<file path="config.mk">
export PLATFORM = ihp-sg13g2
export DESIGN_NAME = link_tx_arbiter
export DESIGN_NICKNAME = d
export VERILOG_FILES = /design/src/rtl/link_tx_arbiter_pkg.sv /design/src/rtl/rr_pick.sv /design/src/rtl/link_tx_arbiter.sv
export SDC_FILE = /design/constraint.sdc
export NUM_CORES = 1
export LEC_CHECK = 0
export BUFFER_PORTS_ARGS = -buffer_cell sg13g2_buf_2
export CAP_MARGIN = 10
export CORE_MARGIN = 20
export CORE_UTILIZATION = 30
export CTS_CLUSTER_SIZE = 5
export DETAILED_ROUTE_END_ITERATION = 6
export GPL_TIMING_DRIVEN = 1
export PLACE_DENSITY = 0.63
export SYNTH_ARGS = -nofsm -noshare
export SYNTH_HDL_FRONTEND = slang
export SYNTH_SLANG_ARGS = --single-unit
</file>
<file path="constraint.sdc">
create_clock -name clk -period 1.3 [get_ports clk]
set_clock_uncertainty 0.05 [all_clocks]
set_input_delay 0.13 -clock clk [delete_from_list [all_inputs] [get_ports clk]]
set_output_delay 0.13 -clock clk [all_outputs]
set_load 0.01 [all_outputs]
</file>
<file path="src/rtl/link_tx_arbiter_pkg.sv">
// Shared constants for the serial-link transmit arbiter: item geometry,
// start-timeout default, FSM encodings and a saturating-increment helper.
package link_tx_arbiter_pkg;

  localparam int unsigned PAYLOAD_SIZE = 8;
  localparam int unsigned ADDR_SZ      = 4;
  localparam int unsigned LTA_ITEM_W   = PAYLOAD_SIZE + ADDR_SZ;
  localparam int unsigned LTA_START_TO = 4;
  localparam int unsigned RETRY_W      = 8;

  localparam logic [1:0] LTA_IDLE       = 2'd0;
  localparam logic [1:0] LTA_ISSUE      = 2'd1;
  localparam logic [1:0] LTA_WAIT_START = 2'd2;
  localparam logic [1:0] LTA_WAIT_DONE  = 2'd3;

  // Retry counter sticks at all-ones instead of wrapping.
  function automatic logic [RETRY_W-1:0] sat_inc(input logic [RETRY_W-1:0] v);
    return (v == '1) ? v : v + RETRY_W'(1);
  endfunction

endpackage

</file>
<file path="src/rtl/rr_pick.sv">
// Combinational round-robin picker: first set bit of req searched from
// ptr+1 upward, wrapping modulo N; returns one-hot grant and its index.
module rr_pick #(
  parameter int unsigned N     = 4,
  parameter int unsigned IDX_W = 2
) (
  input  logic [N-1:0]     req,
  input  logic [IDX_W-1:0] ptr,
  output logic [N-1:0]     gnt_c,
  output logic [IDX_W-1:0] idx_c,
  output logic             any_c
);

  logic [IDX_W:0] sh;
  logic [N-1:0]   rot;
  logic [N-1:0]   rot_first;
  logic [N-1:0]   idx_mask [IDX_W];

  // Rotate so the search starts at bit 0, isolate the lowest set bit, rotate back.
  assign sh        = {1'b0, ptr} + (IDX_W+1)'(1);
  assign rot       = N'({req, req} >> sh);
  assign rot_first = rot & (~rot + N'(1));
  assign gnt_c     = N'((({rot_first, rot_first}) << sh) >> N);
  assign any_c     = |req;

  for (genvar b = 0; b < IDX_W; b++) begin : g_idx
    for (genvar i = 0; i < N; i++) begin : g_bit
      assign idx_mask[b][i] = 1'((i >> b) & 1);
    end
    assign idx_c[b] = |(gnt_c & idx_mask[b]);
  end

endmodule

</file>
<file path="src/rtl/link_tx_arbiter.sv">
// Round-robin arbiter/sequencer sharing one dclk_tx transmitter between N_SRC
// requesters; issues req, retries on start timeout, tracks tx_busy to completion.
module link_tx_arbiter
  import link_tx_arbiter_pkg::*;
#(
  parameter int unsigned N_SRC    = 4,
  parameter int unsigned ID_W     = 2,
  parameter int unsigned ITEM_W   = LTA_ITEM_W,
  parameter int unsigned START_TO = LTA_START_TO
) (
  input  logic                       clk,
  input  logic                       reset,
  input  logic [N_SRC-1:0]           src_req,
  input  logic [N_SRC*ITEM_W-1:0]    src_item,
  output logic [N_SRC-1:0]           src_ack,
  output logic                       tx_req,
  output logic [ITEM_W-1:0]          tx_item,
  input  logic                       tx_busy,
  input  logic                       channel_busy,
  output logic [ID_W-1:0]            grant_id,
  output logic                       arb_busy,
  output logic [RETRY_W-1:0]         retry_cnt
);

  localparam int unsigned TO_W = (START_TO < 2) ? 1 : $clog2(START_TO);

  logic [1:0]         state, state_d;
  logic [TO_W-1:0]    to_cnt, to_cnt_d;
  logic [RETRY_W-1:0] retry_d;
  logic [ITEM_W-1:0]  item_d;
  logic [ID_W-1:0]    grant_d;
  logic [ID_W-1:0]    ptr, ptr_d;
  logic [N_SRC-1:0]   ack_d;

  logic [N_SRC-1:0]   pick_gnt;
  logic [ID_W-1:0]    pick_idx;
  logic               pick_any;
  logic [ITEM_W-1:0]  items [N_SRC];

  for (genvar i = 0; i < N_SRC; i++) begin : g_items
    assign items[i] = src_item[i*ITEM_W +: ITEM_W];
  end

  rr_pick #(
    .N     (N_SRC),
    .IDX_W (ID_W)
  ) u_pick (
    .req   (src_req),
    .ptr   (ptr),
    .gnt_c (pick_gnt),
    .idx_c (pick_idx),
    .any_c (pick_any)
  );

  // Next-state and next-output decode.
  always_comb begin
    state_d  = state;
    to_cnt_d = to_cnt;
    retry_d  = retry_cnt;
    item_d   = tx_item;
    grant_d  = grant_id;
    ptr_d    = ptr;
    ack_d    = '0;
    case (state)
      LTA_IDLE: begin
        if (pick_any && !tx_busy && !channel_busy) begin
          item_d  = items[pick_idx];
          grant_d = pick_idx;
          ptr_d   = pick_idx;
          ack_d   = pick_gnt;
          state_d = LTA_ISSUE;
        end
      end
      LTA_ISSUE: begin
        to_cnt_d = '0;
        state_d  = LTA_WAIT_START;
      end
      LTA_WAIT_START: begin
        if (tx_busy) begin
          state_d = LTA_WAIT_DONE;
        end else if (to_cnt == TO_W'(START_TO - 1)) begin
          // Transmitter never started: reissue the same item; no new ack.
          to_cnt_d = '0;
          retry_d  = sat_inc(retry_cnt);
          state_d  = LTA_ISSUE;
        end else begin
          to_cnt_d = to_cnt + TO_W'(1);
        end
      end
      LTA_WAIT_DONE: begin
        if (!tx_busy) state_d = LTA_IDLE;
      end
      default: state_d = LTA_IDLE;
    endcase
  end

  // State and registered outputs; tx_req/arb_busy are registered decodes of the next state.
  always_ff @(posedge clk or posedge reset) begin
    if (reset) begin
      state     <= LTA_IDLE;
      to_cnt    <= '0;
      retry_cnt <= '0;
      tx_item   <= '0;
      grant_id  <= '0;
      ptr       <= ID_W'(N_SRC - 1);
      src_ack   <= '0;
      tx_req    <= 1'b0;
      arb_busy  <= 1'b0;
    end else begin
      state     <= state_d;
      to_cnt    <= to_cnt_d;
      retry_cnt <= retry_d;
      tx_item   <= item_d;
      grant_id  <= grant_d;
      ptr       <= ptr_d;
      src_ack   <= ack_d;
      tx_req    <= (state_d == LTA_ISSUE);
      arb_busy  <= (state_d != LTA_IDLE);
    end
  end

endmodule

</file>
### Yosys cells after proc, flatten, opt, wreduce, memory -nomap -nowiden

Cells that the tools add are included.

| word-level totals | value |
|---|---|
| register bits | 34 |
| bits in latches | 0 |
| RAM bits | 0 |
| bits in read-only memories | 0 |
| bits of input ports | 56 |
| output and inout bits | 28 |
| logic and storage cells | 54 |
| memories kept | 0 |

| operators by class | value |
|---|---|
| $add $sub $neg | 4 |
| multiply operators | 0 |
| divide/modulo/power cells | 0 |
| order comparisons | 1 |
| equal/unequal tests | 7 |
| shift-type cells | 2 |
| mux-type cells | 13 |
| bitwise gates (word level) | 5 |
| reduce and logical (&&, ||, !) cells | 13 |

Operator list:

| cell | number |
|---|---|
| binary-select mux 12 bit (select 2 bit) | 1 |
| 2-to-1 mux 12 bit | 2 |
| 2-to-1 mux 2 bit | 6 |
| adder 8 x 1 -> 8 bit (second input constant) | 1 |
| == test 8 bit (second input constant) | 1 |
| 2-to-1 mux 4 bit | 2 |
| case mux 2 bit (4 select lines) | 1 |
| left shift 8 x 3 -> 8 bit | 1 |
| >> shifter 8 x 3 -> 4 bit | 1 |
| == test 2 bit (second input constant) | 3 |
| adder 4 x 1 -> 4 bit (second input constant) | 1 |
| bitwise AND 4 bit | 1 |
| == test 2 x 1 -> 1 bit (second input constant) | 2 |
| NOT 4 bit | 1 |
| case mux 2 bit (2 select lines) | 1 |
| AND reduction 2 bit | 2 |
| AND reduction 4 bit | 1 |
| nonzero test 2 bit | 2 |
| OR reduction 2 bit | 2 |
| OR reduction 4 bit | 1 |
| adder 2 x 1 -> 3 bit (second input constant) | 1 |
| >= comparator 3 bit (second input constant) | 1 |
| NOT 2 -> 3 bit | 1 |
| adder 2 x 1 -> 2 bit (second input constant) | 1 |
| other kinds (5) | 8 |

### Depth between registers and ports, before layout

Gate-level depths: netlist of run 1.

| logic depth | value |
|---|---|
| depth in word-level cells | 11 |
| mapped depth | 8 |

### Hierarchy

From an unflattened synthesis of run 1, not the netlist that was laid out.

| second synthesis, totals | value |
|---|---|
| cell total of the unflattened synthesis | 166 |
| area total of the unflattened synthesis | 3391.1 um^2 |

By module, submodules not included:

| module | instances | cells each | area an instance (um^2) |
|---|---|---|---|
| link_tx_arbiter | 1 | 129 | 3046.4 |
| rr_pick | 1 | 37 | 344.7 |

### Worst setup path before layout of run 1

Ideal clock, no wire load.

| timing | value |
|---|---|
| path type | reg-to-reg |
| from | reg ptr[1] |
| to | reg tx_item[6] |
| arrival time | 1.025 ns |
| setup slack | 0.103 ns |
| cell stages (with the launch flop) | 9 |
| buffers on the path | 3 |
| cell sequence | dfrbpq_1 -> buf_8 -> mux2_1 -> a22oi_1 -> o21ai_1 -> buf_4 -> buf_16 -> mux4_1 -> mux2_1 |

| between the ends | value |
|---|---|
| word-level cells in the longest chain between the ends | 11 |
| elaborated cells between the ends (all ways) | 12 |

Ends and longest elaborated chain:

| what | RTL line | source |
|---|---|---|
| from (decl) | link_tx_arbiter.sv:32 | `logic [ID_W-1:0] ptr, ptr_d;` |
| from (signal assigned) | link_tx_arbiter.sv:105 | `ptr <= ID_W'(N_SRC - 1);` |
| from (signal assigned) | link_tx_arbiter.sv:115 | `ptr <= ptr_d;` |
| adder 2 x 1 -> 3 bit (*) | rr_pick.sv:20 | `assign sh = {1'b0, ptr} + (IDX_W+1)'(1);` |
| >> shifter 8 x 3 -> 4 bit | rr_pick.sv:21 | `assign rot = N'({req, req} >> sh);` |
| NOT 4 bit | rr_pick.sv:22 | `assign rot_first = rot & (~rot + N'(1));` |
| adder 4 x 1 -> 4 bit | rr_pick.sv:22 |  |
| bitwise AND 4 bit | rr_pick.sv:22 |  |
| left shift 8 x 3 -> 8 bit (*) | rr_pick.sv:23 | `assign gnt_c = N'((({rot_first, rot_first}) << sh) >> N);` |
| OR reduction 2 bit | rr_pick.sv:30 | `assign idx_c[b] = \|(gnt_c & idx_mask[b]);` |
| NOT 2 -> 3 bit (implied by the code) (*) | link_tx_arbiter.sv:67 | `item_d = items[pick_idx];` |
| binary-select mux 12 bit (select 2 bit) (*) | link_tx_arbiter.sv:67 |  |
| 2-to-1 mux 12 bit (implied by the code) (*) (2 in series) | link_tx_arbiter.sv:67 |  |
| to (signal assigned) | link_tx_arbiter.sv:113 | `tx_item <= item_d;` |
| to (decl) | link_tx_arbiter.sv:17 | `output logic [ITEM_W-1:0] tx_item,` |

Every way passes the cells marked *; elsewhere a longest branch is shown, timed or not. The select of a mux whose other input is x is not followed.
A chain may end at the register's enable or synchronous reset.

### Worst setup path after layout of run 1

| timing | value |
|---|---|
| from | reg ptr[1] |
| to | reg tx_item[3] |

The elaborated chain is that of the path after synthesis.

==> impl_results.md, run 1 <==
- H-tree depth: 3
- Worst Max-Slew Pin Slew: 0.2222 ns
- Count of pins over their slew limit: 0
- Row cnt: 27
- Cell class contributing the biggest share of worst-path delay: multiplexers
- Hold violation total from the final report: 0
- Summed instance area of the synthesized netlist: 3444 sq um
- Cells after synthesis: ~160
- Largest fanout on the critical path: 8
- Final GP Congestion: around 0.6
- DP Wirelength: approximately 6 mm
- Cell breakdown of the critical path: nand2b_1, a21oi_1, o21ai_1, buf_8, buf_8, mux4_1, mux2_1
- GRT overflow: 0
- Average size of a mapped cell: approximately 21 sq um
- Post-synth cell types: 33
- Clock-pin slew of the registers on the worst-case setup and hold paths: approximately 0.040 ns
- Share of the yosys chip area belonging to registers: 0.4837
- Number of well-tap cells placed: 0
- Fraction of the core area covered by cells at the end of the flow: 0.4131
- Fraction of final layout cells with drive strength greater than 1: 0.4000
- Setup CP Type: reg -> reg
- Most used cell along the critical path: buf_8
- Number of global-route vias before repair: 1721
- Syn-to-layout area delta: 30.45%
- Worst hold path class: in -> reg
- Synthesized flop and latch total: 34
- Portion of the clock cycle consumed by the worst path in the final layout: 0.9390
- Post-route minimum period: 1.221 ns
- Startpoint type of the worst setup path: flip-flop
- Synth Flop Type: dfrbpq_1
- Net count of the mapped netlist: 217
- Areal power density over the cells: 880.3 nW/um^2
- CTS tree: built
- Clock sink count: 34
- Number of I/O port buffers: 83
- DIE HEIGHT: 147.1 um
- Root Buffer Master: buf_4
- Delay of the slowest critical-path stage: ~0.23 ns
- Number of max-fanout violations in the final report: 0
- Number of antenna violations at the first check in global routing: 0
- Bufs and invs on worst path: 2
- Floorplan Core Area: 10880 sq um
- Total clock buffers created by CTS: 9
- Number of cells in the design after placement: 255
- Full die area: 21650 sq um
- Number of vias in the routed layout: 1524
- CTS max path bufs: 2
- Max VDD drop: 0.01223 V
- Post-route insts no fill: ~280
- Maximum capacitance violations: 0
- Initial drt markers: 54
- Die outline width: 147.1 um
- Number of nets still failing antenna checks after routing: 0
- CP arrival: 1.28 ns
- Worst relative slew slack: 0.9114
- Worst reg2reg setup slack: between 0.07 and 0.08 ns
- Result of the run: finished, final reports clean
- Skew-Pair Late Insertion Delay: roughly 0.22 ns
- Total Negative Setup Slacks: 0 ns
- Setup-violating endpoint count in the final report: 0
- Count of fill cells added during filler insertion: 683
- Per-cell routed wire length: approximately 28 um
- Global-route usage over all layers: 0.04862
- Warnings, synthesis: 1
- Initial Util: 0.3166
- Net count, final: around 330
- Required time of the critical path: 1.35 ns
- Achievable frequency: 819.2 MHz
- Kind of end point of the critical path: flip-flop
- DRC errors left: 0
- Static power due to leakage: 425.8 nW
- Largest net degree at the start of global routing: 9
- Antenna diode count: 0
- Slowest stage cell on the critical path: mux4_1
- First-pass GRT wire length: 11.44 mm
- Ratio of routed vias to standard cells: 5.542
- Hold buffer count at CTS: 0
- Ports: 84
- Number of detailed-route iterations in the first pass: 4
- Total wire length after detailed routing: 7.566 mm
worst paths after layout:
path / to / startpoint / cells after the start
min reg2reg: retry_cnt[4] / retry_cnt[4] / 1
max: tx_item[3] / ptr[1] / 7
max in group asynchronous: retry_cnt[5] / reset / 3
min in group asynchronous: tx_item[4] / reset / 2
max reg2reg: tx_item[3] / ptr[1] / 7
min: src_ack[0] / src_req[0] / 3
timing repair:
item,CTS,global route
resized for setup,0,2
setup buffers,0,5
setup endpoints to repair,0,8
registers in the layout (all words and copies together) (netlist names):
register and cells:
tx_item 12, retry_cnt 8, src_ack 4, grant_id 2, ptr 2, state 2
to_cnt 2, arb_busy 1, tx_req 1
cells in the final DEF, fill, tap and decap left out, types with 4 or more instances in the layout:
master / count
a21oi_1: 10
nor2_1: 11
mux4_1: 12
buf_2: 85
buf_4: 9
buf_1: 15
nor2b_1: 5
mux2_1: 11
inv_1: 13
o21ai_1: 12
nand2b_1: 5
buf_8: 8
xnor2_1: 4
dfrbpq_1: 33
nand2_1: 9
kinds of logic (layout without fill, tap and decap cells):
group,after synthesis,count (layout),synth area share
compound gates,26,26,0.07216
xor+xnor,7,7,0.02951
buf+inv,16,130,0.06481
flops,34,34,0.4837
mux,26,26,0.2081
simple gates,52,52,0.1417
synth_stat cells (all sizes together) (4+ instances only):
cell    count  area [sq um]
mux2       14         259.5
dfrbpq     34          1666
nor2b       5         45.36
xnor2       4         58.06
nor2       11         79.83
nand2       9         65.32
nand2b      5         45.36
a21oi      11         105.2
mux4       12         457.2
or2         4         38.10
o21ai      12         108.9
buf         9         185.1
inv         7         38.10
power breakdown:
group          total (W)  internal, W  switching, W
Combinational    0.00139     0.000861      0.000533
Clock           0.000526     0.000267      0.000259
Sequential       0.00203      0.00188      0.000156
Total            0.00395      0.00301      0.000948
layer usage:
metal	share of wire	up-vias	wire, um	global-route usage
Metal5	0	-	0	0
Metal3	0.48	13	3663	0.08594
Metal4	0.0069	0	52	0
Metal1	-	837	-	-
Metal2	0.51	674	3850	0.1113
layout make-up:
cell class	instances	area [sq um]	share of cell area
repair buffers	108	1069	0.2379
clock buffers	9	130.6	0.02908
flip-flops and latches	34	1667	0.3712
multi-input cells	111	1555	0.3461
inverters	7	38.10	0.008481
clock inverters	6	32.66	0.007270
worst register-to-register path, delay by kind of cell, from the launching register on:
kind	cells	stage delay [ns]
mux	2	0.34
buf+inv	2	0.22
compound gates	2	0.21
flops	1	0.21
simple gates	1	0.08
metrics by stage:
step | cell area (sq um) | setup slack [ns] | hold slack (ns) | power (W)
2_1_floorplan | 3444 | 0.1028 | 0.1759 | 0.002984
3_3_place_gp | 4260 | 0.05188 | 0.2272 | 0.003372
3_5_place_dp | 4260 | 0.02124 | 0.2322 | 0.003393
4_1_cts | 4424 | 0.01795 | 0.05504 | 0.003931
5_1_grt | 4492 | -0.008331 | 0.06218 | 0.004168
6_report | 4492 | 0.07928 | 0.06637 | 0.003955
(Power assumes the default switching activity.)
==> run 2, diff against run 1 <==
--- a/config.mk
+++ b/config.mk
@@ -13,6 +13,7 @@
 export DETAILED_ROUTE_END_ITERATION = 6
 export GPL_TIMING_DRIVEN = 1
 export PLACE_DENSITY = 0.63
+export RECOVER_POWER = 50
 export SYNTH_ARGS = -nofsm -noshare
 export SYNTH_HDL_FRONTEND = slang
 export SYNTH_SLANG_ARGS = --single-unit
==> run 2 against run 1 <==
  * Combinational power hardly changed
  * Core utilization is 0.20 points lower
  * Final area is 0.48% lower
  * Critical path type unchanged
  * Largest power group unchanged
  * Final cell count stayed put
  * Power is 0.58% lower
  * Die area stayed put
  * First-iteration DRC count is 13% lower
  * Worst hold slack hardly changed
  * Worst setup slack hardly changed
  * Sequential share of layout area is 0.18 points higher
  * Clock power hardly changed
  * Count of clock-buffer cells in the layout stayed put
==> impl_results.md, run 2 (synthesized netlist as in run 1, its figures left out) <==
- Result of the run: finished, final reports clean
- Number of max-fanout violations in the final report: 0 (unchanged)
- Kind of end point of the critical path: flip-flop
- Net count, final: 327 (unchanged)
- Launch instance of the worst min-delay path: src_req[0]
- Maximum capacitance violations: 0 (unchanged)
- Slowest stage cell on the critical path: mux4_1
- Number of detailed-route iterations in the first pass: 4 (unchanged)
- Skew-Pair Late Insertion Delay: 0.22 ns (about the same)
- Largest fanout on the critical path: 8 (unchanged)
- Worst relative slew slack: 0.9114 (about the same)
- Cell breakdown of the critical path: nand2b_1, a21oi_1, o21ai_1, buf_8, buf_8, mux4_1, mux2_1
- Leading cell types in the layout, fill and taps excluded: buf_2, dfrbpq_1, buf_1
- Number of global-route vias before repair: 1721 (unchanged)
- Fin Hold WS: 0.06648 ns (+0.0001060 ns)
- Total wire length after detailed routing: 7.551 mm (-0.20%)
- Ports: 84 (unchanged)
- Global-route usage over all layers: 0.04862 (unchanged)
- Post-route insts no fill: 275 (unchanged)
- Initial Util: 0.3166 (unchanged)
- Clock-pin slew of the registers on the worst-case setup and hold paths: 0.04 ns (about the same)
- Areal power density over the cells: 879.4 nW/um^2 (about the same)
- Number of nets still failing antenna checks after routing: 0 (unchanged)
- Bufs and invs on worst path: 2 (unchanged)
- Placed Area: 4260 sq um (unchanged)
- GRT overflow: 0 (unchanged)
- Count of pins over their slew limit: 0 (unchanged)
- Row cnt: 27 (unchanged)
- Full die area: 21650 sq um (unchanged)
- Root Buffer Master: buf_4
- Worst Max-Slew Pin Slew: 0.2222 ns (+0.00009084 ns)
- Number of antenna violations at the first check in global routing: 0 (unchanged)
- DRC errors left: 0 (unchanged)
- Floorplan Core Area: 10880 sq um (unchanged)
- Per-cell routed wire length: 27.46 um (-0.20%)
- Number of cells in the design after placement: 255 (unchanged)
- FF-to-FF Start: ptr[1]
- Required time of the critical path: 1.35 ns (about the same)
- Largest net degree at the start of global routing: 9 (unchanged)
- CTS max path bufs: 2 (unchanged)
- Setup-violating endpoint count in the final report: 0 (unchanged)
- Antenna diode count: 0 (unchanged)
- Clock sink count: 34 (unchanged)
- Max VDD drop: 0.01223 V (about the same)
- Number of vias in the routed layout: 1530 (+0.39%)
- Hold buffer count at CTS: 0 (unchanged)
- Delay of the slowest critical-path stage: 0.23 ns (about the same)
- Ratio of routed vias to standard cells: 5.564 (+0.39%)
- Worst hold path class: in -> reg
- DIE HEIGHT: 147.1 um (unchanged)
- Critical path launch point: ptr[1]
- Initial drt markers: 47 (-13%)
- Final GP Congestion: 0.5843 (unchanged)
- DP Wirelength: 6.033 mm (unchanged)
- Setup CP Type: reg -> reg
- Number of I/O port buffers: 83 (unchanged)
- Fraction of final layout cells with drive strength greater than 1: 0.3564 (-0.04364)
- Number of well-tap cells placed: 0 (unchanged)
- CP arrival: 1.28 ns (about the same)
- Total clock buffers created by CTS: 9 (unchanged)
- First-pass GRT wire length: 11.44 mm (unchanged)
- Cell class contributing the biggest share of worst-path delay: multiplexers
- Top flop regs: tx_item: 12 flops, retry_cnt: 8 flops, src_ack: 4 flops
- Largest reg by FF count: tx_item
- Portion of the clock cycle consumed by the worst path in the final layout: 0.9390 (about the same)
- Post-route minimum period: 1.221 ns (-0.00001190 ns)
- Achievable frequency: 819.2 MHz (about the same)
- Static power due to leakage: 426.4 nW (+0.15%)
- CTS tree: built
- Most used cell along the critical path: buf_8
- Startpoint type of the worst setup path: flip-flop
- Commonest non-fill, non-tap cell in the layout: buf_2
- Syn-to-layout area delta: 29.82%
- H-tree depth: 3 (unchanged)
- Hold violation total from the final report: 0 (unchanged)
- Max reg flops: 12 (unchanged)
- Area of all placed cells without fillers: 4471 sq um (-0.48%)
- Die outline width: 147.1 um (unchanged)
[run 2: cell count changes in the layout (fill, tap and decap cells not counted)]
cell / previous run / this run
buf_2: 85 / 73
buf_1: 15 / 27
[run 2: power by group]
| part | switching (W) | internal [W] | total [W] |
|---|---|---|---|
| Combinational | 0.000533 | 0.000840 | 0.00137 |
| Sequential | 0.000154 | 0.00188 | 0.00203 |
| Clock | 0.000259 | 0.000267 | 0.000527 |
[run 2: worst min-delay path: cells and delay by family]
family,cells,cell delay [ns]
buffers and inverters,2,0.14
and+or+nand+nor,1,0.04
[run 2: worst paths after layout]
kind                            slack [ns]           end  cells past startpoint
worst min register to register        0.24  retry_cnt[4]                      1
worst max register to register        0.08    tx_item[3]                      7
min in group asynchronous             0.21    tx_item[4]                      2
max in group asynchronous             0.70  retry_cnt[5]                      3
worst max-delay path                  0.08    tx_item[3]                      7
worst min-delay path                  0.07    src_ack[0]                      3
[run 2: metal layers]
layer	up-vias	wire [um]	global-route usage
Metal3	13	3660	0.08594
Metal1	837	-	-
Metal4	0	49	0
Metal2	680	3841	0.1113
Metal5	-	0	0
[run 2: cell type report]
type | count | area, sq um
fill | 685 | 6405
sequential | 34 | 1667
multi-input combinational | 111 | 1555
timing repair buffer | 108 | 1047
clock buffer | 9 | 130.6
inverter | 7 | 38.10
clock inverter | 6 | 32.66
[run 2: stage by stage]
| step | utilization | setup WS, ns | setup TNS, ns | total power (W) |
|---|---|---|---|---|
| CTS | 0.4067 | 0.01795 | 0 | 0.003931 |
| global placement | 0.3917 | 0.05188 | 0 | 0.003372 |
| global route | 0.4111 | -0.008331 | -0.008331 | 0.004147 |
| detailed placement | 0.3917 | 0.02124 | 0 | 0.003393 |
| finish | 0.4111 | 0.07929 | 0 | 0.003932 |
| floorplan | - | 0.1028 | 0 | 0.002984 |
[run 2: what timing repair did]
action,CTS,global route
resized for setup,0,2
endpoints found under the setup margin,0,8
setup buffers,0,5
==> run 3, diff against run 2 <==
--- a/config.mk
+++ b/config.mk
@@ -5,14 +5,16 @@
 export SDC_FILE = /design/constraint.sdc
 export NUM_CORES = 1
 export LEC_CHECK = 0
-export BUFFER_PORTS_ARGS = -buffer_cell sg13g2_buf_2
+export BUFFER_PORTS_ARGS = -buffer_cell sg13g2_buf_4
 export CAP_MARGIN = 10
+export CELL_PAD_IN_SITES_DETAIL_PLACEMENT = 0
+export CELL_PAD_IN_SITES_GLOBAL_PLACEMENT = 1
 export CORE_MARGIN = 20
 export CORE_UTILIZATION = 30
 export CTS_CLUSTER_SIZE = 5
 export DETAILED_ROUTE_END_ITERATION = 6
 export GPL_TIMING_DRIVEN = 1
-export PLACE_DENSITY = 0.63
+export PLACE_DENSITY = 0.76
 export RECOVER_POWER = 50
 export SYNTH_ARGS = -nofsm -noshare
 export SYNTH_HDL_FRONTEND = slang
==> run 3 against run 2 <==
  * Sequential cell count unchanged
  * Largest power group unchanged
  * Worst hold slack worse by 0.035 ns
  * First-iteration DRC count down 13%
  * Highest routed layer unchanged
  * Die area did not move
  * Critical path type unchanged
  * Routed wire length increased by 1.4%
  * Power rose by 0.33%
  * Via count shrank 4.1%
==> impl_results.md, run 3 (synthesized netlist as in run 1, its figures left out) <==
- Number of detailed-route iterations in the first pass: 4 (unchanged)
- Max reg flops: 12 (unchanged)
- Clock-pin slew of the registers on the worst-case setup and hold paths: 0.05 ns (about the same)
- Syn-to-layout area delta: 39.09%
- Total clock buffers created by CTS: 9 (unchanged)
- Comb power frac: 0.355 (+0.006)
- H-tree depth: 3 (unchanged)
- Unrepaired setup endpoints after global routing: false
- Internal power of the cells: 0.003004 W (+0.62%)
- Root Buffer Master: buf_4
- Proportion of power drawn by flip-flops and latches: 0.512 (-0.005)
- DP Wirelength: 6.342 mm (+5.1%)
- Delay of the slowest critical-path stage: 0.23 ns (about the same)
- Kind of end point of the critical path: flip-flop
- Fraction of the core area covered by cells at the end of the flow: 0.4404 (+0.02936)
- Maximum capacitance violations: 0 (unchanged)
- Commonest non-fill, non-tap cell in the layout: buf_4
- Post-route minimum period: 1.228 ns (+0.007629 ns)
- Worst relative slew slack: 0.9091 (-0.002254)
- Full die area: 21650 sq um (unchanged)
- Multi-input combinational cell area: 1555 sq um (unchanged)
- Number of antenna violations at the first check in global routing: 0 (unchanged)
- Areal power density over the cells: 823.5 nW/um^2 (-6.4%)
- Skew-Pair Late Insertion Delay: 0.23 ns (about the same)
- Clk pwr share: 0.133 (about the same)
- Startpoint type of the worst setup path: flip-flop
- Required time of the critical path: 1.36 ns (about the same)
- Number of I/O port buffers: 83 (unchanged)
- Count of pins over their slew limit: 0 (unchanged)
- Total wire length after detailed routing: 7.658 mm (+1.4%)
- Number of well-tap cells placed: 0 (unchanged)
- Portion of the clock cycle consumed by the worst path in the final layout: 0.9449 (+0.005869)
- FF/Latch Area: 1667 sq um (unchanged)
- Wire length on Metal2: 3.991 mm (+3.9%)
- Number of max-fanout violations in the final report: 0 (unchanged)
- Ports: 84 (unchanged)
- Top flop regs: tx_item: 12 flops, retry_cnt: 8 flops, src_ack: 4 flops
- Net count, final: 323 (-1.2%)
- Largest reg by FF count: tx_item
- First-pass GRT wire length: 11.71 mm (+2.4%)
- Global-route usage over all layers: 0.05015 (+0.001528)
- Result of the run: finished, final reports clean
- Initial drt markers: 41 (-13%)
- Row cnt: 27 (unchanged)
- Total length of routed Metal3 wires: 3.630 mm (-0.82%)
- Max VDD drop: 0.005189 V (-58%)
- Cell breakdown of the critical path: nand2b_1, a21oi_1, o21ai_1, buf_2, buf_8, mux4_1, mux2_2
- DR top layer: Metal4
- Floorplan Core Area: 10880 sq um (unchanged)
- P_sw: 0.0009405 W (-0.59%)
- Slowest stage cell on the critical path: mux4_1
- Count of fill cells added during filler insertion: 642 (-6.3%)
- Switching Share: 0.2384 (-0.002213)
- Hold buffer count at CTS: 0 (unchanged)
- Worst hold path class: in -> reg
- Leading cell types in the layout, fill and taps excluded: buf_4, dfrbpq_1, buf_1
- DRC errors left: 0 (unchanged)
- CTS tree: built
- Number of global-route vias before repair: 1637 (-4.9%)
- Setup CP Type: reg -> reg
- Fraction of final layout cells with drive strength greater than 1: 0.3395 (-0.01688)
- GRT overflow: 0 (unchanged)
- Number of nets still failing antenna checks after routing: 0 (unchanged)
- Largest fanout on the critical path: 8 (unchanged)
- Die outline width: 147.1 um (unchanged)
- DIE HEIGHT: 147.1 um (unchanged)
- Number of vias in the routed layout: 1468 (-4.1%)
- CP arrival: 1.29 ns (about the same)
- Final GP Congestion: 0.5821 (-0.38%)
- Total chip power: 0.003945 W (+0.33%)
- Per-cell routed wire length: 28.26 um (+2.9%)
- Ratio of routed vias to standard cells: 5.417 (-2.6%)
- Worst Max-Slew Pin Slew: 0.2279 ns (+0.005650 ns)
- Achievable frequency: 814.1 MHz (-0.62%)
- Setup-violating endpoint count in the final report: 0 (unchanged)
- Hold violation total from the final report: 0 (unchanged)
- Metal4 WL post-DR: 36 um (-27%)
- Antenna diode count: 0 (unchanged)
- Initial Util: 0.3166 (unchanged)
- Largest net degree at the start of global routing: 9 (unchanged)
- Total Negative Setup Slacks: 0 ns (unchanged)
- Static power due to leakage: 417.2 nW (-2.2%)
- Clock sink count: 34 (unchanged)
- CTS max path bufs: 2 (unchanged)
run 3: final cells by class:
cell class	instances	area share
Multi-Input combinational cell	111	0.3246
Clock inverter	6	0.006818
Inverter	7	0.007955
Timing Repair Buffer	104	0.2852
Sequential cell	34	0.3481
Clock buffer	9	0.02727
run 3: stage by stage:
step | setup slack (ns) | hold slack [ns] | instance area (sq um) | std cells
finish | 0.07166 | 0.03156 | 4790 | 271
global route | 0.007884 | 0.02046 | 4790 | 271
CTS | 0.02145 | 0.02496 | 4852 | 270
detailed placement | 0.02111 | 0.2369 | 4688 | 255
global placement | 0.01709 | 0.2300 | 4688 | 255
floorplan | 0.1028 | 0.1759 | 3444 | 161
run 3: metal layers:
| metal | vias to the layer above | GRT usage |
|---|---|---|
| Metal5 | - | 0 |
| Metal4 | 0 | 0 |
| Metal3 | 8 | 0.08497 |
| Metal2 | 628 | 0.1196 |
| Metal1 | 832 | - |
run 3: critical path, delay by kind of cell (launching register included):
kind	cells	cell delay, ns
mux	2	0.36
buf+inv	2	0.22
flops	1	0.20
compound gates	2	0.20
simple gates	1	0.07
run 3: power groups by stage:
stage / registers [W] / logic [W] / clock network (W)
final: 0.00202 / 0.00140 / 0.000525
after global routing: 0.00205 / 0.00152 / 0.000581
after CTS: 0.00203 / 0.00149 / 0.000542
after detailed placement: 0.00204 / 0.00148 / 0
after global placement: 0.00204 / 0.00147 / 0
after floorplan: 0.00205 / 0.000931 / 0
run 3: timing repair:
action | CTS | global route
resized for setup | 0 | 2
endpoints found under the setup margin | 0 | 4
setup buffers | 0 | 1
run 3: path summary, 6_finish.rpt:
| check | cells past startpoint | startpoint | to | slack (ns) |
|---|---|---|---|---|
| max | 7 | ptr[1] | tx_item[10] | 0.07 |
| min | 3 | src_req[0] | src_ack[0] | 0.03 |
| max reg2reg | 7 | ptr[1] | tx_item[10] | 0.07 |
| min reg2reg | 1 | retry_cnt[4] | retry_cnt[4] | 0.24 |
| max in group asynchronous | 4 | reset | tx_item[10] | 0.40 |
| min in group asynchronous | 2 | reset | retry_cnt[0] | 0.28 |
